==> config.mk <==
export PLATFORM = asap7
export DESIGN_NAME = pcm_frame_sync
export DESIGN_NICKNAME = d
export VERILOG_FILES = /design/src/rtl/pcm_frame_sync_pkg.sv /design/src/rtl/pcm_frame_sync_correlator.sv /design/src/rtl/pcm_frame_sync.sv
export SDC_FILE = /design/constraint.sdc
export NUM_CORES = 1
export LEC_CHECK = 0
export ABC_AREA = 1
export ABC_CLOCK_PERIOD_IN_PS = 940
export BUFFER_PORTS_ARGS = -buffer_cell BUFx2_ASAP7_75t_R
export CORE_MARGIN = 0.75
export CORE_UTILIZATION = 52
export CORNER = TC
export DETAILED_ROUTE_END_ITERATION = 7
export PLACE_DENSITY = 0.82
export SETUP_SLACK_MARGIN = 30.0
export SYNTH_ARGS = -nofsm -noshare
export SYNTH_HDL_FRONTEND = slang
export SYNTH_SLANG_ARGS = --single-unit
==> constraint.sdc <==
# times in ps, capacitances in fF
create_clock -name clk -period 940 [get_ports clk]
set_input_delay 94 -clock clk [delete_from_list [all_inputs] [get_ports clk]]
set_output_delay 94 -clock clk [all_outputs]
set_load 5 [all_outputs]
==> src/rtl/pcm_frame_sync_pkg.sv <==
// pcm_frame_sync_pkg: shared state encodings, counter width, default sync
// word and helpers for the PCM frame synchronizer.
package pcm_frame_sync_pkg;

  typedef enum logic [1:0] {
    FS_SEARCH   = 2'd0,
    FS_CHECK    = 2'd1,
    FS_LOCK     = 2'd2,
    FS_FLYWHEEL = 2'd3
  } fs_state_t;

  localparam int FS_CNT_W = 16;
  localparam int FS_DEFAULT_SYNC_WIDTH = 32;
  localparam logic [31:0] FS_DEFAULT_SYNC = 32'hFE6B2840;

  // A frame must hold the whole sync word plus at least one more bit, so
  // shorter programmed lengths are raised to that minimum.
  function automatic logic [FS_CNT_W-1:0] fs_eff_length(
    input logic [FS_CNT_W-1:0] len,
    input int                  sync_width
  );
    logic [FS_CNT_W-1:0] min_len;
    min_len = FS_CNT_W'(sync_width + 1);
    return (len < min_len) ? min_len : len;
  endfunction

endpackage

==> src/rtl/pcm_frame_sync_correlator.sv <==
// sync_correlator: shifts in the decoded bit stream and counts masked bit
// errors against a pattern. The count reflects the shift register value
// that includes the bit being presented this cycle, so the caller can act
// on it in the same clock as the bit strobe.
module sync_correlator
  import pcm_frame_sync_pkg::*;
#(
  parameter int SYNC_WIDTH = FS_DEFAULT_SYNC_WIDTH,
  parameter int ERR_W      = $clog2(SYNC_WIDTH + 1)
) (
  input  logic                  clk,
  input  logic                  reset_n,
  input  logic                  bit_en,
  input  logic                  bit_in,
  input  logic [SYNC_WIDTH-1:0] pattern,
  input  logic [SYNC_WIDTH-1:0] mask,
  output logic [ERR_W-1:0]      errors
);

  logic [SYNC_WIDTH-1:0] sr;
  logic [SYNC_WIDTH-1:0] sr_next;
  logic [SYNC_WIDTH-1:0] diff;

  assign sr_next = {sr[SYNC_WIDTH-2:0], bit_in};

  // Shift register advances only on a bit strobe; first-received bit ends up in the MSB.
  always_ff @(posedge clk or negedge reset_n) begin
    if (!reset_n) begin
      sr <= '0;
    end else if (bit_en) begin
      sr <= sr_next;
    end
  end

  // Masked popcount of the mismatch between the look-ahead window and the pattern.
  always_comb begin
    diff   = (sr_next ^ pattern) & mask;
    errors = '0;
    for (int i = 0; i < SYNC_WIDTH; i++) begin
      errors = errors + ERR_W'(diff[i]);
    end
  end

endmodule

==> src/rtl/pcm_frame_sync.sv <==
// pcm_frame_sync: frame synchronizer for the PCM decoder bit stream.
// Correlates a programmable sync word and tracks frame position through
// SEARCH / CHECK / LOCK / FLYWHEEL.
// Optional feature macro: PCM_FRAME_SYNC_INVERT_EN adds a second correlator
// against the complemented sync word so an inverted stream can be acquired
// and its polarity corrected; without it, inverted stays 0.
module pcm_frame_sync
  import pcm_frame_sync_pkg::*;
#(
  parameter  int SYNC_WIDTH = FS_DEFAULT_SYNC_WIDTH,
  localparam int ERR_W      = $clog2(SYNC_WIDTH + 1)
) (
  input  logic                  clk,
  input  logic                  reset_n,
  input  logic                  bitEn,
  input  logic                  bitIn,
  input  logic                  resync,
  input  logic [SYNC_WIDTH-1:0] syncPattern,
  input  logic [SYNC_WIDTH-1:0] syncMask,
  input  logic [FS_CNT_W-1:0]   frameLength,
  input  logic [3:0]            searchTol,
  input  logic [3:0]            lockTol,
  input  logic [2:0]            checkFrames,
  input  logic [2:0]            flyFrames,
  output logic                  bitOut,
  output logic                  bitEnOut,
  output logic                  frameStart,
  output logic [FS_CNT_W-1:0]   bitCount,
  output logic [1:0]            state,
  output logic                  locked,
  output logic [ERR_W-1:0]      errCount,
  output logic                  inverted
);

  fs_state_t            state_q;
  logic [2:0]           hit_cnt;
  logic [3:0]           miss_cnt;

  logic [ERR_W-1:0]     err_true;
  logic [ERR_W-1:0]     err_track;
  logic [ERR_W-1:0]     search_err;
  logic                 true_hit;
  logic                 inv_hit;
  logic                 search_hit;
  logic                 set_inv;
  logic                 track_hit;

  logic [FS_CNT_W-1:0]  len_eff;
  logic                 wrap;
  logic [2:0]           chk_eff;
  logic                 chk_reached;
  logic [3:0]           miss_next;
  logic                 fly_exceeded;

  assign state = state_q;

  sync_correlator #(
    .SYNC_WIDTH (SYNC_WIDTH),
    .ERR_W      (ERR_W)
  ) u_corr_true (
    .clk     (clk),
    .reset_n (reset_n),
    .bit_en  (bitEn),
    .bit_in  (bitIn),
    .pattern (syncPattern),
    .mask    (syncMask),
    .errors  (err_true)
  );

`ifdef PCM_FRAME_SYNC_INVERT_EN
  logic [ERR_W-1:0] err_inv;

  sync_correlator #(
    .SYNC_WIDTH (SYNC_WIDTH),
    .ERR_W      (ERR_W)
  ) u_corr_inv (
    .clk     (clk),
    .reset_n (reset_n),
    .bit_en  (bitEn),
    .bit_in  (bitIn),
    .pattern (~syncPattern),
    .mask    (syncMask),
    .errors  (err_inv)
  );

  // Polarity selection: a true match always beats an inverted one, and once inverted the tracking states follow the complemented pattern.
  always_comb begin
    true_hit   = int'(err_true) <= int'(searchTol);
    inv_hit    = int'(err_inv) <= int'(searchTol);
    search_err = (!true_hit && inv_hit) ? err_inv : err_true;
    err_track  = inverted ? err_inv : err_true;
  end
`else
  // Single-polarity build: only the true correlator exists.
  always_comb begin
    true_hit   = int'(err_true) <= int'(searchTol);
    inv_hit    = 1'b0;
    search_err = err_true;
    err_track  = err_true;
  end
`endif

  // Frame geometry and threshold decisions shared by every state.
  always_comb begin
    len_eff      = fs_eff_length(frameLength, SYNC_WIDTH);
    wrap         = (bitCount == (len_eff - 16'd1));
    search_hit   = true_hit || inv_hit;
    set_inv      = (state_q == FS_SEARCH) && !true_hit && inv_hit;
    track_hit    = int'(err_track) <= int'(lockTol);
    chk_eff      = (checkFrames == 3'd0) ? 3'd1 : checkFrames;
    chk_reached  = ({1'b0, hit_cnt} + 4'd1) >= {1'b0, chk_eff};
    miss_next    = miss_cnt + 4'd1;
    fly_exceeded = miss_next > {1'b0, flyFrames};
  end

  // Frame sync state machine with all outputs registered on the bit-strobe edge.
  always_ff @(posedge clk or negedge reset_n) begin
    if (!reset_n) begin
      state_q    <= FS_SEARCH;
      bitOut     <= 1'b0;
      bitEnOut   <= 1'b0;
      frameStart <= 1'b0;
      bitCount   <= '0;
      locked     <= 1'b0;
      errCount   <= '0;
      inverted   <= 1'b0;
      hit_cnt    <= '0;
      miss_cnt   <= '0;
    end else begin
      bitEnOut   <= bitEn;
      frameStart <= 1'b0;
      if (resync) begin
        if (bitEn) begin
          bitOut <= bitIn;
        end
        state_q  <= FS_SEARCH;
        bitCount <= '0;
        hit_cnt  <= '0;
        miss_cnt <= '0;
        locked   <= 1'b0;
        errCount <= '0;
        inverted <= 1'b0;
      end else if (bitEn) begin
        bitOut   <= bitIn ^ (inverted | set_inv);
        bitCount <= wrap ? '0 : bitCount + 16'd1;
        case (state_q)
          FS_SEARCH: begin
            errCount <= search_err;
            if (search_hit) begin
              state_q    <= FS_CHECK;
              bitCount   <= '0;
              hit_cnt    <= '0;
              frameStart <= 1'b1;
              inverted   <= set_inv;
            end
          end
          FS_CHECK: begin
            if (wrap) begin
              errCount <= err_track;
              if (track_hit) begin
                frameStart <= 1'b1;
                if (chk_reached) begin
                  state_q <= FS_LOCK;
                  locked  <= 1'b1;
                  hit_cnt <= '0;
                end else begin
                  hit_cnt <= hit_cnt + 3'd1;
                end
              end else begin
                state_q  <= FS_SEARCH;
                hit_cnt  <= '0;
                inverted <= 1'b0;
              end
            end
          end
          FS_LOCK: begin
            if (wrap) begin
              errCount <= err_track;
              if (track_hit) begin
                frameStart <= 1'b1;
              end else if (flyFrames == 3'd0) begin
                state_q  <= FS_SEARCH;
                locked   <= 1'b0;
                inverted <= 1'b0;
              end else begin
                state_q    <= FS_FLYWHEEL;
                miss_cnt   <= 4'd1;
                frameStart <= 1'b1;
              end
            end
          end
          FS_FLYWHEEL: begin
            if (wrap) begin
              errCount <= err_track;
              if (track_hit) begin
                state_q    <= FS_LOCK;
                miss_cnt   <= '0;
                frameStart <= 1'b1;
              end else if (fly_exceeded) begin
                state_q  <= FS_SEARCH;
                miss_cnt <= '0;
                locked   <= 1'b0;
                inverted <= 1'b0;
              end else begin
                miss_cnt   <= miss_next;
                frameStart <= 1'b1;
              end
            end
          end
          default: begin
            state_q <= FS_SEARCH;
          end
        endcase
      end
    end
  end

endmodule

=== Word level (Yosys, flattened, before mapping) ===
Index checks and enable logic that the tools add are counted.

* Equality and inequality tests: 19
* $lt $le $gt $ge: 5
* Multiplexer cells: 73
* Bitwise gates (word level): 3
* Multiply operators: 0
* Shift operators: 0
* $add $sub $neg: 36
* Divide/modulo/power cells: 0
* Reduce and logical (&&, ||, !) cells: 14

{| class="wikitable"
|+ Operators with widths
! cell !! count
|-
| adder 6 x 1 -> 6 bit || 30
|-
| 2-to-1 mux 16 bit || 6
|-
| inequality test 3 bit, second input constant || 12
|-
| AND 32 bit || 1
|-
| 2-to-1 mux 4 bit || 8
|-
| XOR 32 bit || 1
|-
| 2-to-1 mux 1 bit || 30
|-
| 2-to-1 mux 2 bit || 12
|-
| 2-to-1 mux 3 bit || 7
|-
| 2-to-1 mux 6 bit || 3
|-
| adder 16 x 1 -> 16 bit, second input constant || 1
|-
| == test 16 bit || 1
|-
| less-than comparator 16 x 6 -> 1 bit, second input constant || 1
|-
| subtractor 16 x 1 -> 16 bit, second input constant || 1
|-
| <= comparator 6 x 4 -> 1 bit || 2
|-
| case mux 6 bit (2 select lines) || 1
|-
| AND reduction 11 bit || 1
|-
| AND reduction 10 bit || 1
|-
| inequality test 4 bit, second input constant || 2
|-
| case mux 1 bit (4 select lines) || 2
|-
| case mux 2 bit (4 select lines) || 1
|-
| case mux 4 bit (2 select lines) || 1
|-
| AND reduction 8 bit || 1
|-
| logical NOT 3 bit || 2
|-
| other kinds (20) || 22
|}

* Memory bits (writable): 0
* Bits in read-only memories: 0
* Logic and storage cells: 161
* Register bits after elaboration: 67
* Output and inout port bits: 29
* Memories: 0
* Input port bits: 99
* Latch bits: 0

=== Depth between registers and ports, before layout ===
* Word-level depth: 39
* Depth in mapped cells: 29
* Mapped depth without buffers: 28

=== By module ===
From an unflattened synthesis, not the netlist that was laid out.

* Cells, all modules: 736
* Area, all modules: 88.471 sq um

{| class="wikitable"
|+ By module, submodules not included
! module !! instances !! sequential area each (sq um) !! cells each !! area each (sq um)
|-
| pcm_frame_sync || 1 || 12.889 || 432 || 51.642
|-
| sync_correlator || 1 || 11.751 || 304 || 36.829
|}

=== Worst setup path after synthesis ===
No wires, ideal clock.

* Path kind: register to register
* From: register u_corr_true.sr[0]
* To: register bitCount[14]
* Cell stages (with the launch flop): 29
* Setup slack: -119.0 ps
* Data arrival time: 1040.0 ps
* Buffers on the path: 1
* Period minus slack after synthesis: 1059.0 ps
* Library setup time: 18.9 ps
* Data required time: 921.1 ps
* Path through: DFFASRHQNx1 > INVx1 > NOR2x1 > NOR2x1 > XOR2x2 > FAx1 > FAx1 > INVx1 > FAx1 > INVx1 > FAx1 > INVx1 > FAx1 > INVx1 > FAx1 > FAx1 > INVx1 > FAx1 > FAx1 > MAJx2 > AND2x2 > INVx1 > NAND3x1 > AND3x1 > INVx1 > NAND2x1 > NAND2x2 > BUFx3 > AND3x4

* Cells in the longest elaborated chain, start to end: 38

{| class="wikitable"
|+ RTL lines
! item !! line !! RTL
|-
| start: declaration || pcm_frame_sync_correlator.sv:20 || <nowiki>logic [SYNC_WIDTH-1:0] sr;</nowiki>
|-
| start signal: assignment || pcm_frame_sync_correlator.sv:31 || <nowiki>sr <= sr_next;</nowiki>
|-
| XOR 32 bit || pcm_frame_sync_correlator.sv:37 || <nowiki>diff = (sr_next ^ pattern) & mask;</nowiki>
|-
| AND 32 bit || pcm_frame_sync_correlator.sv:37 ||
|-
| adder 1 x 1 -> 2 bit || pcm_frame_sync_correlator.sv:40 || <nowiki>errors = errors + ERR_W'(diff[i]);</nowiki>
|-
| adder 6 x 1 -> 6 bit (30 in series) || pcm_frame_sync_correlator.sv:40 ||
|-
| <= comparator 6 x 4 -> 1 bit || pcm_frame_sync.sv:96 || <nowiki>true_hit = int'(err_true) <= int'(searchTol);</nowiki>
|-
| 2-to-1 mux 16 bit || pcm_frame_sync.sv:149 || <nowiki>if (search_hit) begin</nowiki>
|-
| 2-to-1 mux 16 bit || pcm_frame_sync.sv:146 || <nowiki>case (state_q)</nowiki>
|-
| 2-to-1 mux 16 bit || pcm_frame_sync.sv:143 || <nowiki>end else if (bitEn) begin</nowiki>
|-
| 2-to-1 mux 16 bit || pcm_frame_sync.sv:132 || <nowiki>if (resync) begin</nowiki>
|-
| end signal: assignment || pcm_frame_sync.sv:145 || <nowiki>bitCount <= wrap ? '0 : bitCount + 16'd1;</nowiki>
|-
| end: declaration || pcm_frame_sync.sv:28 || <nowiki>output logic [FS_CNT_W-1:0] bitCount,</nowiki>
|}

Every way passes these cells. The select of a mux whose other input is x is not followed.
A chain may end at the register's enable or synchronous reset.

=== Worst setup path in the final report ===
Same ends and word-level chain as after synthesis.

==> run summary <==
Slew Limit Fails -> 0
Net Sw Frac -> 47.4%
RePlAce Congestion -> 0.573
Maximum vdd ir drop -> 5.58 mV
Die W -> 14.4 µm
Worst-Skew Late Latency -> 66 ps
Internal power -> 0.462 mW
Commonest non-fill, non-tap cell in the layout -> BUFx2
DRC -> 0
TritonCTS clock tree -> built
Dpl cell area -> 102 µm²
Clock Skew -> 5.27 ps
Post-DP HPWL -> 1360 µm
Slowest-stage cell, CP -> DFFASRHQNx1
Largest net degree at the start of global routing -> 65
Rel. slew slack -> 32.9%
Global-route wire length before repair -> 2760 µm
DRT M2 WL -> 635 µm
Die height -> 14.4 µm
Sequential power share -> 11.7%
Power per cell area -> 8310 mW/mm²
GRT Overall Usage -> 10.2%
Worst path most repeated cell -> FAx1
Logic pwr share -> 81.8%
Primary FF master, synth -> DFFASRHQNx1
Crit end category -> flip-flop
Final Setup Violations -> 0
Tcrit/Tclk final -> 99.3%
Ant. Diodes -> 0
Port Buf Inserts -> 126
Psw -> 0.416 mW
Min Tclk post-route -> 934 ps
Post-CTS Hold Buffers -> 0
M3 Wirelength -> 781 µm
CP startpoint -> u_corr_true.sr[0]$_DFFE_PN0P_
Finished Layout Cells -> 1028
Root buffer cell -> BUFx4
Maxcap violations -> 0
Power Total -> 0.878 mW
Synthesized area -> 86.1 µm²
Design area -> 106 µm²
Clk buf depth -> 2
CTS Buf Count -> 9
Unrepaired setup endpoints after global routing -> yes
Worst hold path type -> reg2reg
Crit Path Max Fanout -> 8
Iter 0 DRT Violations -> 108
Vias in the first global route -> 6215
Worst slew pin tran -> 215 ps
Avg Cell Area, Syn -> 0.123 µm²
Detailed Route WL -> 1660 µm
Die area -> 206 µm²
Most frequent cells in the layout -> 126 x BUFx2, 118 x INVx1, 93 x NOR2x1, 69 x AND2x2
Status -> complete, no violations
Hold wc startpoint -> u_corr_true.sr[22]$_DFFE_PN0P_
Warnings from Yosys -> 1
Clock Sinks -> 64
H-tree levels -> 3
Num ports -> 128
FILL cells -> 874
Min Hold Slack -> 64.9 ps
WP data required -> 987 ps
Sequential area share after synthesis -> 28.2%
Setup TNS -> 0 ps
DR vias/cell -> 6.30
Area growth from synthesis to layout -> 22.6%
Hold Vio Cnt, Final -> 0
Clock power frac -> 6.5%
First-pass DRT Iterations -> 4
Yosys cell types -> 33
Via count -> 6479
Synthesis-stage register bit count -> 64
Clk slew on worst S/H paths -> 25 ps
Wire per inst -> 1.62 µm
Critical path arrival -> 981 ps
Initial Utilization -> 52.8%
Peak Freq -> 1.07 GHz
Share of layout cells above drive strength 1 -> 38.1%
M4 wire len -> 151 µm
FP Rows -> 47
Cells after Synth -> 699
Nets@finish -> 1052
CP Launch Type -> flip-flop
Placed cell count -> 997
Final antenna-violating net count -> 0
Setup CP Type -> reg2reg
Leakage -> 77.6 nW
Reg-to-reg startpoint -> u_corr_true.sr[0]$_DFFE_PN0P_
Max stage delay on crit path -> 79 ps
Remaining Overflow, GRT -> 0
Core footprint -> 163 µm²
Async SR Flop Fraction -> 100%
[layer usage]
layer | vias to the layer above | track usage (%) | part of all wire [%]
M1 | 2543 | - | -
M7 | - | 0 | 0
M3 | 345 | 19.5 | 47
M4 | 96 | 2.68 | 9.1
M6 | 0 | 0 | 0
M5 | 0 | 4.41 | 5.6
M2 | 3495 | 23.8 | 38
[power by group through the flow]
| stage | clock network [mW] | registers (mW) | logic [mW] |
|---|---|---|---|
| 2_1_floorplan | 0 | 0.101 | 0.481 |
| 3_3_place_gp | 0 | 0.104 | 0.607 |
| 3_5_place_dp | 0 | 0.105 | 0.615 |
| 4_1_cts | 0.0574 | 0.103 | 0.674 |
| 5_1_grt | 0.0602 | 0.104 | 0.750 |
| 6_report | 0.0570 | 0.103 | 0.718 |
[path summary, 6_finish.rpt]
kind / end / slack (ps) / depth (start not counted)
min: u_corr_true.sr[22]$_DFFE_PN0P_ / 65 / 1
min in group asynchronous: bitCount[2]$_DFFE_PN0P_ / 74 / 2
max in group asynchronous: errCount[1]$_DFFE_PN0P_ / 810 / 2
max: bitCount[14]$_DFFE_PN0P_ / 6 / 29
max reg2reg: bitCount[14]$_DFFE_PN0P_ / 6 / 29
min reg2reg: u_corr_true.sr[22]$_DFFE_PN0P_ / 65 / 1
[cell type report]
| class | count | area [µm²] | share of cell area, % |
|---|---|---|---|
| Multi-Input combinational cell | 496 | 55.5 | 52.6 |
| Sequential cell | 64 | 24.3 | 23.0 |
| Timing Repair Buffer | 169 | 13.1 | 12.4 |
| Inverter | 124 | 5.54 | 5.25 |
| Tie cell | 65 | 2.84 | 2.69 |
| Tap cell | 94 | 2.74 | 2.60 |
| Clock buffer | 10 | 1.09 | 1.04 |
| Clock inverter | 6 | 0.525 | 0.497 |
[cells in the mapped netlist (all sizes together) (3+ instances only)]
cell type / n / area, µm²
AOI21: 57 / 6.65
MAJ: 5 / 0.656
NAND2: 44 / 3.97
OAI21: 36 / 4.20
FA: 24 / 4.90
OA211: 3 / 0.350
AND2: 70 / 6.12
XOR2: 33 / 5.29
NOR2: 98 / 8.86
BUF: 14 / 1.21
OR3: 9 / 0.787
AND3: 18 / 1.81
XNOR2: 5 / 0.802
OA21: 35 / 3.57
NOR3: 7 / 1.12
INV: 124 / 5.47
AO21: 27 / 2.36
NAND3: 17 / 2.73
DFFASRHQN: 64 / 24.3
[critical path: cells and delay by family, from the launching register on]
kind,cells,cell delay [ps]
buffers and inverters,10,189
DFF,1,79
adders and majority gates,10,450
and+or+nand+nor,8,161
xor gates and xnor gates,1,31
[cell families after synthesis]
group	synth area share, %
AO/OA/AOI/OAI	20.4
flip-flops	28.2
buffers and inverters	7.75
AND/OR/NAND/NOR	30.0
adder cells (fa/ha/maj)	6.45
other	0.102
XOR/XNOR	7.08
[per-stage QoR]
stage	setup WS, ps	utilization [%]
6_report	6.39	64.8
5_1_grt	-37.4	64.8
4_1_cts	0.212	64.3
3_5_place_dp	-40.4	62.7
3_3_place_gp	-26.9	62.7
2_1_floorplan	-69.1	-
[sequential cells by signal, summed over array words and instances, names as in the netlist]
register	count
bitCount	16
bitEnOut	1
errCount	6
frameStart	1
hit_cnt	3
locked	1
miss_cnt	3
state	2
u_corr_true.sr	31
[repair_timing]
action	CTS	global route
setup buffers	7	7
gates resized for setup	4	3
hold endpoints to repair	0	0
pin swaps	28	13
gates cloned	1	0
setup endpoints to repair	26	26
No activity file was read; power rests on OpenSTA's default activity.
